--- src/rtl/instr_fetch.sv ---
// Instruction fetch front end: credit-limited request issue, in-order response
// tracking with redirect squashing, and a 2-entry buffer toward the decoder.
module instr_fetch #(
    parameter logic [31:0] RESET_PC = 32'h0000_0000
) (
    input  logic        clk,
    input  logic        rst,
    output logic        imem_req_valid,
    input  logic        imem_req_ready,
    output logic [31:0] imem_req_addr,
    input  logic        imem_rsp_valid,
    input  logic [31:0] imem_rsp_data,
    input  logic        redirect_valid,
    input  logic [31:0] redirect_pc,
    output logic        instr_valid,
    input  logic        instr_ready,
    output logic [31:0] instruction,
    output logic [31:0] instr_pc
);
    localparam int DEPTH = 2;

    logic [31:0]      pc_q, pc_d;
    logic [31:0]      inf_addr_q [DEPTH];
    logic [31:0]      inf_addr_d [DEPTH];
    logic             inf_head_q, inf_head_d;
    logic [1:0]       inf_cnt_q, inf_cnt_d;
    logic [31:0]      buf_word_q [DEPTH];
    logic [31:0]      buf_word_d [DEPTH];
    logic [31:0]      buf_addr_q [DEPTH];
    logic [31:0]      buf_addr_d [DEPTH];
    logic             buf_head_q, buf_head_d;
    logic [1:0]       buf_cnt_q, buf_cnt_d;
    logic [1:0]       drop_cnt_q, drop_cnt_d;

    logic             req_fire, rsp_fire, rsp_keep, dec_pop;
    logic             inf_tail, buf_tail;
    logic [2:0]       occupancy;
    logic [DEPTH-1:0] inf_we, buf_we;

    // Outstanding requests count against buffer space so a returning word always has a slot.
    always_comb begin
        occupancy      = {1'b0, inf_cnt_q} + {1'b0, buf_cnt_q};
        imem_req_valid = !rst && !redirect_valid && (occupancy < 3'd2);
        imem_req_addr  = pc_q;
        instr_valid    = (buf_cnt_q != 2'd0);
        instruction    = buf_word_q[buf_head_q];
        instr_pc       = buf_addr_q[buf_head_q];

        req_fire = imem_req_valid && imem_req_ready;
        rsp_fire = imem_rsp_valid && (inf_cnt_q != 2'd0);
        rsp_keep = rsp_fire && (drop_cnt_q == 2'd0) && !redirect_valid;
        dec_pop  = instr_valid && instr_ready;
        inf_tail = inf_head_q ^ inf_cnt_q[0];
        buf_tail = buf_head_q ^ buf_cnt_q[0];
    end

    genvar gi;
    generate
        for (gi = 0; gi < DEPTH; gi++) begin : g_entry
            assign inf_we[gi]     = req_fire && (inf_tail == 1'(gi));
            assign inf_addr_d[gi] = inf_we[gi] ? pc_q : inf_addr_q[gi];
            assign buf_we[gi]     = rsp_keep && (buf_tail == 1'(gi));
            assign buf_word_d[gi] = buf_we[gi] ? imem_rsp_data : buf_word_q[gi];
            assign buf_addr_d[gi] = buf_we[gi] ? inf_addr_q[inf_head_q] : buf_addr_q[gi];
        end
    endgenerate

    always_comb begin
        pc_d       = pc_q;
        inf_head_d = inf_head_q ^ rsp_fire;
        inf_cnt_d  = inf_cnt_q + {1'b0, req_fire} - {1'b0, rsp_fire};
        buf_head_d = buf_head_q ^ dec_pop;
        buf_cnt_d  = buf_cnt_q + {1'b0, rsp_keep} - {1'b0, dec_pop};
        drop_cnt_d = drop_cnt_q;

        if (req_fire) begin
            pc_d = pc_q + 32'd4;
        end
        if (redirect_valid) begin
            // Every request still outstanding after this cycle belongs to the old path.
            pc_d       = redirect_pc;
            buf_cnt_d  = 2'd0;
            drop_cnt_d = inf_cnt_q - {1'b0, rsp_fire};
        end else if (rsp_fire && (drop_cnt_q != 2'd0)) begin
            drop_cnt_d = drop_cnt_q - 2'd1;
        end
    end

    always_ff @(posedge clk or posedge rst) begin
        if (rst) begin
            pc_q       <= RESET_PC;
            inf_head_q <= 1'b0;
            inf_cnt_q  <= 2'd0;
            buf_head_q <= 1'b0;
            buf_cnt_q  <= 2'd0;
            drop_cnt_q <= 2'd0;
            for (int i = 0; i < DEPTH; i++) begin
                inf_addr_q[i] <= '0;
                buf_word_q[i] <= '0;
                buf_addr_q[i] <= '0;
            end
        end else begin
            pc_q       <= pc_d;
            inf_head_q <= inf_head_d;
            inf_cnt_q  <= inf_cnt_d;
            buf_head_q <= buf_head_d;
            buf_cnt_q  <= buf_cnt_d;
            drop_cnt_q <= drop_cnt_d;
            for (int i = 0; i < DEPTH; i++) begin
                inf_addr_q[i] <= inf_addr_d[i];
                buf_word_q[i] <= buf_word_d[i];
                buf_addr_q[i] <= buf_addr_d[i];
            end
        end
    end

endmodule

--- config.mk ---
export PLATFORM = asap7
export DESIGN_NAME = instr_fetch
export DESIGN_NICKNAME = d
export VERILOG_FILES = /design/src/rtl/instr_fetch.sv
export SDC_FILE = /design/constraint.sdc
export NUM_CORES = 1
export LEC_CHECK = 0
export ABC_AREA = 1
export BUFFER_PORTS_ARGS = -buffer_cell BUFx4_ASAP7_75t_R
export CELL_PAD_IN_SITES_DETAIL_PLACEMENT = 0
export CELL_PAD_IN_SITES_GLOBAL_PLACEMENT = 1
export CORE_ASPECT_RATIO = 0.9
export CORE_MARGIN = 2
export CORE_UTILIZATION = 45
export CORNER = TC
export DETAILED_ROUTE_END_ITERATION = 10
export PLACE_DENSITY_LB_ADDON = 0.1
export SYNTH_ARGS = -nofsm -noshare
export SYNTH_HDL_FRONTEND = slang
export SYNTH_SLANG_ARGS = --single-unit
export TNS_END_PERCENT = 30
--- constraint.sdc ---
# times in ps, capacitances in fF
create_clock -name clk -period 1060 [get_ports clk]
set_clock_uncertainty 10 [all_clocks]
set_input_delay 106 -clock clk [delete_from_list [all_inputs] [get_ports clk]]
set_output_delay 106 -clock clk [all_outputs]
set_load 10 [all_outputs]
# Word-level counts from Yosys, hierarchy flattened
# Index checks and enable logic that the tools add are counted.
# op_classes
add_sub_neg	8
order_cmp	3
n_bitwise	8
muxes	14
n_reduce_logical	20
# ops
operator	count
$mux W32	11
$add A32 B3 Y32 const B	1
$logic_and A1 B1 Y1	12
$reduce_bool A2 Y1	5
$mux W2	3
$sub A2 B1 Y2	3
$add A2 B1 Y2	2
$ge A2 B2 Y1 const B	2
$not A1 Y2	2
$xor A1 B1 Y1	4
$add A2 B2 Y3	1
$lt A3 B2 Y1 const B	1
$logic_not A1 Y1	2
$logic_not A2 Y1	1
$not A1 Y1	2
$sub A2 B1 Y2 const B	1
# totals
regBits	232
out_inout_bits	98
input_bits	70
elab_cells	65

# Depth between registers and ports, before layout
# Gate-level depths: netlist (run 1).
# logic_depth
depth_word	7
mapped_depth	8
ltp_nobuf	7

# Worst setup path before layout (run 1)
# No wires, ideal clock.
# synth_path
path_type	register to output
startpoint	register buf_head_q
endpoint	output instr_pc[10]
path_stages_with_launch	5
setup_slack_ps	733.1
path_buffers	3
arrival_ps	210.9
path_cell_list	DFFASRHQNx1 > BUFx2 > BUFx2 > BUFx2 > AO21x1
# synth_between
elab_chain_cells	4
# synth_lines
element	line	source
start, declared	31	logic buf_head_q, buf_head_d;
start signal, assigned	106	buf_head_q <= buf_head_d;
$not A1 Y2 (implied by the code)	47	instr_pc = buf_addr_q[buf_head_q];
$mux W32 (implied by the code) (3 in a row)	47	
end, declared	18	output logic [31:0] instr_pc
# Every way passes these cells. The select of a mux whose other input is x is not followed.

# Final worst setup path (run 1)
# layout_path
startpoint	register buf_head_q
endpoint	register buf_word_q[55] (netlist name)
# layout_between
elab_chain_cells	3
# layout_lines
element	line	source
$xor A1 B1 Y1	54	buf_tail = buf_head_q ^ buf_cnt_q[0];
$not A1 Y1	62	assign buf_we[gi] = rsp_keep && (buf_tail == 1'(gi));
$logic_and A1 B1 Y1	62	
end signal, assigned by index	111	buf_word_q[i] <= buf_word_d[i];
end, declared	27	logic [31:0] buf_word_q [DEPTH];
# Every way passes these cells.
# A chain may end at the register's enable or synchronous reset.

==> impl_metrics.toml, run 1 <==
[synth]
asyncSetResetFlopFracSynth = 1.00
yosysTopAreaCell = "DFFASRHQNx1_ASAP7_75t_R"
synth.cells.most_frequent = "DFFASRHQNx1_ASAP7_75t_R, AO21x1_ASAP7_75t_R, NOR2x1_ASAP7_75t_R, OAI21x1_ASAP7_75t_R, INVx1_ASAP7_75t_R"
synth_sequential_area_ratio = 0.468
synth.most_common_cell = "DFFASRHQNx1_ASAP7_75t_R"
synth.yosys.warnings = 1
postSynthAreaPerCell_um2 = 0.142
post_synthesis_cell_count = 1326
synth_area_um2 = 188
synth-main-ff-cell = "DFFASRHQNx1_ASAP7_75t_R"
synth_area_leaders = "DFFASRHQNx1_ASAP7_75t_R, OAI21x1_ASAP7_75t_R, AO21x1_ASAP7_75t_R"
synth_top_cell_area_share = 0.468
ys_seq_elements = 232
post_synth_num_cell_types = 27

[timing]
report.final.hold_viol_count = 0
setup_viol_count_final = 0
fin_crit_ps = 573
worstMarginPinSlew_ps = 627
slew_viol_final = 127
timing.slew.headroom = -0.958
setup_tns_ps = 0
grt_setup_unrepaired = "no"
finalCritPeriodShare = 0.540
max_freq_ghz = 1.75
finalWorstSetupSlack_ps = 487

[global_routing]
grt_first_pass_wirelength_um = 6090
vias_in_the_first_global_route = 10800
grt_start_max_net_pins = 153
globalRoute.totalOverflow = 0
grt_util_all_layers = 0.0768

[floorplanning]
floorplan.rows = 71
initial_utilization = 0.457
core-area_um2 = 412
chipHeight_um = 23.4
floorplan.die.width_um = 25.5
pin_count = 168
design.die.area_um2 = 598

[routing]
detailed_route_wire_length_per_cell_um = 2.16
post_drt_via_cell_ratio = 6.72
detail_route.wirelength_um = 3880
first_iter_violations = 242
drt_pre_antenna_iters = 4
detail_route.drc_violations = 0
dr_total_vias = 12100
ant_nets = 0

[min_path]
timing.hold.worst.class = "primary input to flip-flop"
worstHoldPathCells = 2
worstHoldStart = "redirect_pc[1]"
hold_path_end = "imem_req_addr[1]$_DFFE_PP0P_"

[worst_setup_path]
r2r_setup_slack_ps = 487
cp-end-kind = "flip-flop"
start_kind = "flip-flop"
timing.critical_path.fanout_max = 87
r2r_start = "buf_head_q$_DFF_PP0_"
cp_data_arrival_time_ps = 623
ff2ff_path_depth = 5
worst_setup_path_class = "flip-flop to flip-flop"
crit-reg2reg-capture = "buf_word_q[55]$_DFFE_PP0P_"
crit_required_ps = 1110

[pwr]
ir_drop_mv = 3.10
power.share.sequential = 0.316
leakagePower_uw = 0.142
p_clk_frac = 0.126
power.share.switching = 0.460
cell_area_power_density_mw_per_mm2 = 7080
p_int_uw = 830
power.net_switching_uw = 707
power.share.combinational = 0.558

[clock_tree]
ctsResizeCount = 0
post_cts_hold_buffer_count = 0
number_of_sinks_handled_by_clock_tree_synthesis = 232
clk_path_buf_depth = 3
cts_root_buf = "BUFx8_ASAP7_75t_R"
cts_tree = "built"
cts_setup_buffers = 0
clkLatencyLatePin_ps = 82
cts.clk_slew.worst_paths_ps = 16
htreeDepth = 1
cts_made_buffers = 15

[final_layout]
drive_above_1_share = 0.231
final_nets = 1718
insertedDiodeCount = 0
filler_cell_count = 2225
area_growth_syn_to_layout_pct = 15.4

[placed_design]
post-place-ws_ps = 498
portBuffers = 167
gp_congestion = 0.544
dpl.hpwl_um = 2720

[job]
max_cap_check_violation_count = 0

[status]
violations_in_the_final_reports = "slew limit"
outcome = "complete, but fails checks"
[how the worst max path moves through the flow]
| stage | start | end | slack, ps | cells past startpoint |
|---|---|---|---|---|
| final | buf_head_q$_DFF_PP0_ | buf_word_q[55]$_DFFE_PP0P_ | 487 | 5 |
| after global routing | buf_head_q$_DFF_PP0_ | instruction[30] | 471 | 4 |
| after CTS | buf_head_q$_DFF_PP0_ | instruction[30] | 491 | 4 |
| after global placement | redirect_valid | inf_addr_q[31]$_DFFE_PP0P_ | 497 | 7 |
| after detailed placement | redirect_valid | inf_addr_q[4]$_DFFE_PP0P_ | 498 | 7 |
| after floorplan | rst | buf_addr_q[0]$_DFFE_PP0P_ | 305 | 1 |
[routing by layer]
metal  share of wire  wire [um]  track usage
M2              0.44       1700        0.198
M3              0.44       1720        0.139
M4             0.095        367       0.0299
M5             0.024         92       0.0121
M6                 0          0            0
M7                 0          0            0
[flip-flops by register name (all words and copies together), names as in the netlist]
signal / count
inf_cnt_q: 2
inf_head_q: 1
drop_cnt_q: 2
buf_head_q: 1
inf_addr_q: 64
buf_addr_q: 64
imem_req_addr: 32
buf_cnt_q: 2
buf_word_q: 64
[cells in the final DEF, fill, tap and decap left out, drive strengths merged]
cell type and n:
AND2 41, AND3 22, AND4 2, AO21 180, AOI21 42, AOI22 3, BUF 201, DFFASRHQN 232
INV 140, NAND2 169, NAND3 6, NOR2 150, OA21 80, OAI21 137, OR2 1, OR3 2
TIEHI 232, XNOR2 1, XOR2 15
[power by group through the flow]
| stage | clock network (uW) | registers, uW | logic (uW) |
|---|---|---|---|
| 4_1_cts | 198 | 486 | 866 |
| 5_1_grt | 205 | 492 | 897 |
| 6_report | 194 | 485 | 857 |
| 3_5_place_dp | 0 | 492 | 864 |
| 3_3_place_gp | 0 | 490 | 860 |
| 2_1_floorplan | 0 | 472 | 736 |
[stage by stage]
| stage | std cells | hold slack, ps | util | cell area [um^2] | power (uW) |
|---|---|---|---|---|---|
| 2_1_floorplan | 1557 | 51.0 | - | 198 | 1210 |
| 3_3_place_gp | 1773 | 56.3 | 0.513 | 212 | 1350 |
| 3_5_place_dp | 1773 | 56.2 | 0.513 | 212 | 1360 |
| 4_1_cts | 1798 | 36.0 | 0.527 | 217 | 1550 |
| 5_1_grt | 1798 | 31.6 | 0.527 | 217 | 1590 |
| 6_report | 1798 | 40.4 | 0.527 | 217 | 1540 |
[critical path: stages (launching register included)]
cell                     delay (ps)
DFFASRHQNx1_ASAP7_75t_R         101
XOR2x2_ASAP7_75t_R              104
INVx2_ASAP7_75t_R                72
NAND2x2_ASAP7_75t_R              78
BUFx6f_ASAP7_75t_R               55
OA21x2_ASAP7_75t_R               51
[layout make-up]
type                    count  area [um^2]  area share
clock buffers              23         5.29      0.0244
flip-flops and latches    232         87.9       0.405
repair buffers            178         18.2      0.0840
well taps                 142         4.14      0.0191
tie cells                 232         10.1      0.0468
clock inverters             2        0.219     0.00101
inverters                 138         6.12      0.0282
multi-input cells         851         84.9       0.391
[cell families (layout without fill, tap and decap cells)]
family | count (synthesis) | count (layout) | synth area share
XOR/XNOR | 16 | 16 | 0.0136
other | 1 | 232 | 0.000233
AND/OR/NAND/NOR | 393 | 393 | 0.197
flip-flops | 232 | 232 | 0.468
AO/OA/AOI/OAI | 442 | 442 | 0.240
buffers and inverters | 242 | 341 | 0.0807
No activity file was read; power rests on OpenSTA's default activity.
==> run 2: changes to the inputs <==
--- a/config.mk
+++ b/config.mk
@@ -11,7 +11,7 @@
 export CELL_PAD_IN_SITES_GLOBAL_PLACEMENT = 1
 export CORE_ASPECT_RATIO = 0.9
 export CORE_MARGIN = 2
-export CORE_UTILIZATION = 45
+export CORE_UTILIZATION = 43
 export CORNER = TC
 export DETAILED_ROUTE_END_ITERATION = 10
 export PLACE_DENSITY_LB_ADDON = 0.1
==> constraint.sdc (replaced) <==
# times in ps, capacitances in fF
create_clock -name clk -period 490 [get_ports clk]
set_clock_uncertainty 10 [all_clocks]
set_input_delay 49 -clock clk [delete_from_list [all_inputs] [get_ports clk]]
set_output_delay 49 -clock clk [all_outputs]
set_load 10 [all_outputs]
==> impl_metrics.toml, run 2 (synthesized netlist as in run 1, its figures left out) <==
[timing]
slew_viol_final = 0
timing.slew.headroom = 0.253
report.final.hold_viol_count = 0
setup_tns_ps = 0
max_freq_ghz = 2.38
finalCritPeriodShare = 0.858
setup_viol_count_final = 0
worstMarginPinSlew_ps = 239
fin_crit_ps = 420
grt_setup_unrepaired = "no"

[floorplanning]
initial_utilization = 0.440
floorplan.die.width_um = 26.0
chipHeight_um = 23.8
pin_count = 168
design.die.area_um2 = 621
floorplan.rows = 72
core-area_um2 = 427

[routing]
detail_route.drc_violations = 0
detailed_route_wire_length_per_cell_um = 2.12
first_iter_violations = 221
detail_route.wirelength_um = 3990
ant_nets = 0
drt_pre_antenna_iters = 4
post_drt_via_cell_ratio = 6.60
dr_total_vias = 12400

[final_layout]
top_library_cells_by_usage_in_the_layout_fill_and_taps_aside = "DFFASRHQNx1_ASAP7_75t_R, TIEHIx1_ASAP7_75t_R, AO21x1_ASAP7_75t_R, BUFx4_ASAP7_75t_R, NOR2x1_ASAP7_75t_R"
drive_above_1_share = 0.268
area_growth_syn_to_layout_pct = 19.0
postLayoutCellArea_um2 = 224
insertedDiodeCount = 0
post-route-util = 0.524
largest_registers = "buf_addr_q (64), buf_word_q (64), inf_addr_q (64)"
final_nets = 1801
fin_cells = 1882

[status]
outcome = "complete, no violations"

[worst_setup_path]
worst_setup_path_class = "flip-flop to output port"
crit_required_ps = 431
timing.critical_path.fanout_max = 87
cp_data_arrival_time_ps = 361
cp-end-kind = "output port"
start_kind = "flip-flop"

[clock_tree]
clk_path_buf_depth = 3
cts_made_buffers = 15
cts_root_buf = "BUFx8_ASAP7_75t_R"
cts.clk_slew.worst_paths_ps = 15
htreeDepth = 1
cts_tree = "built"
number_of_sinks_handled_by_clock_tree_synthesis = 232
clkLatencyLatePin_ps = 83

[global_routing]
grt_start_max_net_pins = 94
grt_first_pass_wirelength_um = 6240
vias_in_the_first_global_route = 11200
grt_util_all_layers = 0.0762
globalRoute.totalOverflow = 0

[pwr]
ir_drop_mv = 8.70
leakagePower_uw = 0.150
finalPower_uw = 3360
cell_area_power_density_mw_per_mm2 = 15000

[placed_design]
gp_congestion = 0.557
dpl.hpwl_um = 2820
portBuffers = 167
placed_cell_area_um2 = 213
dpl.cell_count = 1784

[job]
max_cap_check_violation_count = 0

[min_path]
timing.hold.worst.class = "primary input to flip-flop"
run 2: layout make-up:
class                      count  area [um^2]
multi-input combinational    851         84.9
clock inverter                 1       0.0875
clock buffer                  23         5.53
tie                          232         10.1
timing repair buffer         261         24.9
inverter                     138         6.15
sequential                   232         87.9
tap                          144         4.20
fill                        2321          203
run 2: path summary, 6_finish.rpt:
path	start	endpoint	slack, ps	cells after the start
setup reg to reg	buf_cnt_q[0]$_DFF_PP0_	buf_word_q[20]$_DFFE_PP0P_	129	6
hold / removal	redirect_pc[10]	imem_req_addr[10]$_DFFE_PP0P_	4	4
min in group asynchronous	rst	imem_req_addr[31]$_DFFE_PP0P_	4	4
max in group asynchronous	rst	buf_word_q[12]$_DFFE_PP0P_	276	5
setup / recovery	buf_head_q$_DFF_PP0_	instruction[22]	70	4
hold reg to reg	inf_addr_q[7]$_DFFE_PP0P_	inf_addr_q[7]$_DFFE_PP0P_	57	2
run 2: metrics by stage:
step	hold WS [ps]	setup WS [ps]
after floorplan	43.5	120
after global placement	57.5	137
after detailed placement	57.7	131
after CTS	0.0539	90.6
after global routing	0.681	62.8
final	3.91	69.6
run 2: timing repair:
| action | in CTS | in global routing |
|---|---|---|
| setup buffers | 0 | 0 |
| resized for setup | 0 | 0 |
| hold endpoints to repair | 118 | 8 |
| hold buffers | 67 | 7 |
run 2: critical path: stages (launching register included):
cell and delay, ps:
DFFASRHQNx1_ASAP7_75t_R 75, BUFx6f_ASAP7_75t_R 54, AND2x2_ASAP7_75t_R 56, AOI21x1_ASAP7_75t_R 13, BUFx4_ASAP7_75t_R 40
run 2: per-layer routing:
metal	vias to the layer above	track usage	part of all wire	wire length, um
M4	81	0.0245	0.091	364
M5	0	0.0103	0.026	104
M1	4797	-	-	-
M7	-	0	0	0
M3	557	0.143	0.44	1770
M6	0	0	0	0
M2	6980	0.196	0.44	1750
run 2: power breakdown:
group | total (uW) | internal [uW] | switching, uW
combinational | 1880 | 704 | 1180
sequential | 1050 | 883 | 162
clock | 428 | 233 | 194
==> run 3: changes to the inputs <==
==> constraint.sdc (replaced) <==
# times in ps, capacitances in fF
create_clock -name clk -period 380 [get_ports clk]
set_clock_uncertainty 10 [all_clocks]
set_input_delay 38 -clock clk [delete_from_list [all_inputs] [get_ports clk]]
set_output_delay 38 -clock clk [all_outputs]
set_load 10 [all_outputs]
==> impl_metrics.toml, run 3 (synthesized netlist as in run 1, its figures left out) <==
[routing]
dr_total_vias = 12800
detailed_route_wire_length_per_cell_um = 2.09
dr_wl_m3_um = 1830
detail_route.wirelength_um = 4100
detail_route.wirelength.m2_um = 1790
wl_m4_um = 373
post_drt_via_cell_ratio = 6.54
first_iter_violations = 227
ant_nets = 0
drt_pre_antenna_iters = 4
detail_route.drc_violations = 0

[min_path]
timing.hold.worst.class = "primary input to async pin"

[final_layout]
filler_cell_count = 2321
multi_input_area_um2 = 85.0
postLayoutCellArea_um2 = 231
drive_above_1_share = 0.300
area.sequential_um2 = 87.9
area_growth_syn_to_layout_pct = 22.9
insertedDiodeCount = 0
top_library_cells_by_usage_in_the_layout_fill_and_taps_aside = "DFFASRHQNx1_ASAP7_75t_R, TIEHIx1_ASAP7_75t_R, AO21x1_ASAP7_75t_R, BUFx4_ASAP7_75t_R, NOR2x1_ASAP7_75t_R"
largest_registers = "buf_addr_q (64), buf_word_q (64), inf_addr_q (64)"
final_nets = 1876

[status]
outcome = "complete, but fails checks"
violations_in_the_final_reports = "hold timing"

[worst_setup_path]
timing.critical_path.fanout_max = 59
cp-end-kind = "output port"
crit_required_ps = 332
cp_data_arrival_time_ps = 318
worst_setup_path_class = "flip-flop to output port"
start_kind = "flip-flop"

[placed_design]
portBuffers = 167
placed_cell_area_um2 = 215
dpl.hpwl_um = 2850
gp_congestion = 0.556

[pwr]
ir_drop_mv = 10.2
power.share.combinational = 0.566
leakagePower_uw = 0.159
power.share.sequential = 0.302
power.share.switching = 0.455
cell_area_power_density_mw_per_mm2 = 19100
p_clk_frac = 0.132
p_int_uw = 2410
power.net_switching_uw = 2010

[timing]
hold_slack_ps = -3.09
max_freq_ghz = 2.73
fin_crit_ps = 366
setup_tns_ps = 0
slew_viol_final = 0
report.final.hold_viol_count = 4
timing.slew.headroom = 0.296
worstMarginPinSlew_ps = 225
finalCritPeriodShare = 0.964
setup_viol_count_final = 0
grt_setup_unrepaired = "no"

[floorplanning]
core-area_um2 = 427
initial_utilization = 0.440
design.die.area_um2 = 621
floorplan.die.width_um = 26.0
chipHeight_um = 23.8
pin_count = 168
floorplan.rows = 72

[global_routing]
grt_util_all_layers = 0.0795
grt_first_pass_wirelength_um = 6560
grt_start_max_net_pins = 72
vias_in_the_first_global_route = 11900
globalRoute.totalOverflow = 0

[job]
max_cap_check_violation_count = 0

[clock_tree]
cts_tree = "built"
cts_made_buffers = 15
number_of_sinks_handled_by_clock_tree_synthesis = 232
clk_path_buf_depth = 3
clkLatencyLatePin_ps = 87
cts_root_buf = "BUFx8_ASAP7_75t_R"
cts.clk_slew.worst_paths_ps = 17
htreeDepth = 1
==> run 3: area by class of cell <==
class,count,share of cell area
clock buffers,21,0.0238
clock inverters,5,0.00328
inverters,138,0.0267
multi-input cells,851,0.368
flip-flops and latches,232,0.381
well taps,144,0.0182
tie cells,232,0.0439
repair buffers,336,0.136
==> run 3: worst paths after layout <==
kind | from | to | slack [ps] | cells after the start
setup / recovery | buf_head_q$_DFF_PP0_ | instruction[26] | 14 | 5
hold / removal | rst | imem_req_addr[31]$_DFFE_PP0P_ | -3 | 4
setup reg to reg | buf_head_q$_DFF_PP0_ | buf_addr_q[36]$_DFFE_PP0P_ | 16 | 8
hold reg to reg | imem_req_addr[31]$_DFFE_PP0P_ | inf_addr_q[63]$_DFFE_PP0P_ | 50 | 1
max in group asynchronous | rst | imem_req_addr[17]$_DFFE_PP0P_ | 203 | 5
min in group clk | redirect_pc[23] | imem_req_addr[23]$_DFFE_PP0P_ | -0.5 | 5
==> run 3: power groups by stage <==
stage	sequential, uW	clock [uW]	combinational [uW]
2_1_floorplan	1310	0	2050
3_3_place_gp	1350	0	2460
3_5_place_dp	1350	0	2470
4_1_cts	1340	592	2520
5_1_grt	1360	611	2620
6_report	1340	581	2500
==> run 3: worst max-delay path, cell delays in order, from the launching register on <==
cell and delay (ps):
DFFASRHQNx1_ASAP7_75t_R 72, BUFx24_ASAP7_75t_R 38, INVx3_ASAP7_75t_R 21, BUFx12f_ASAP7_75t_R 25
AOI21x1_ASAP7_75t_R 13, BUFx4_ASAP7_75t_R 38
==> run 3: repair_timing <==
item / in CTS / in global routing
hold buffers: 129 / 1
gates resized for setup: 1 / 6
setup buffers: 2 / 0
endpoints found under the hold margin: 161 / 1
endpoints found under the setup margin: 12 / 13
gates cloned: 1 / 0
==> run 3: per-layer routing <==
layer / vias up / part of all wire / GRT usage
M5: 0 / 0.025 / 0.0108
M4: 82 / 0.091 / 0.0255
M3: 573 / 0.45 / 0.149
M7: - / 0 / 0
M6: 0 / 0 / 0
M1: 4949 / - / -
M2: 7211 / 0.44 / 0.204
==> run 3: stage by stage <==
stage / utilization / instances / hold WS, ps / worst slack [ps] / total power (uW)
after global placement: 0.502 / 1800 / 57.4 / 59.2 / 3810
after CTS: 0.540 / 1958 / 0.0745 / 1.59 / 4450
after detailed placement: 0.502 / 1800 / 57.8 / 54.9 / 3820
after global routing: 0.541 / 1959 / 0.203 / 0.826 / 4580
after floorplan: - / 1557 / 32.5 / 21.0 / 3360
final: 0.541 / 1959 / -3.09 / 13.7 / 4420
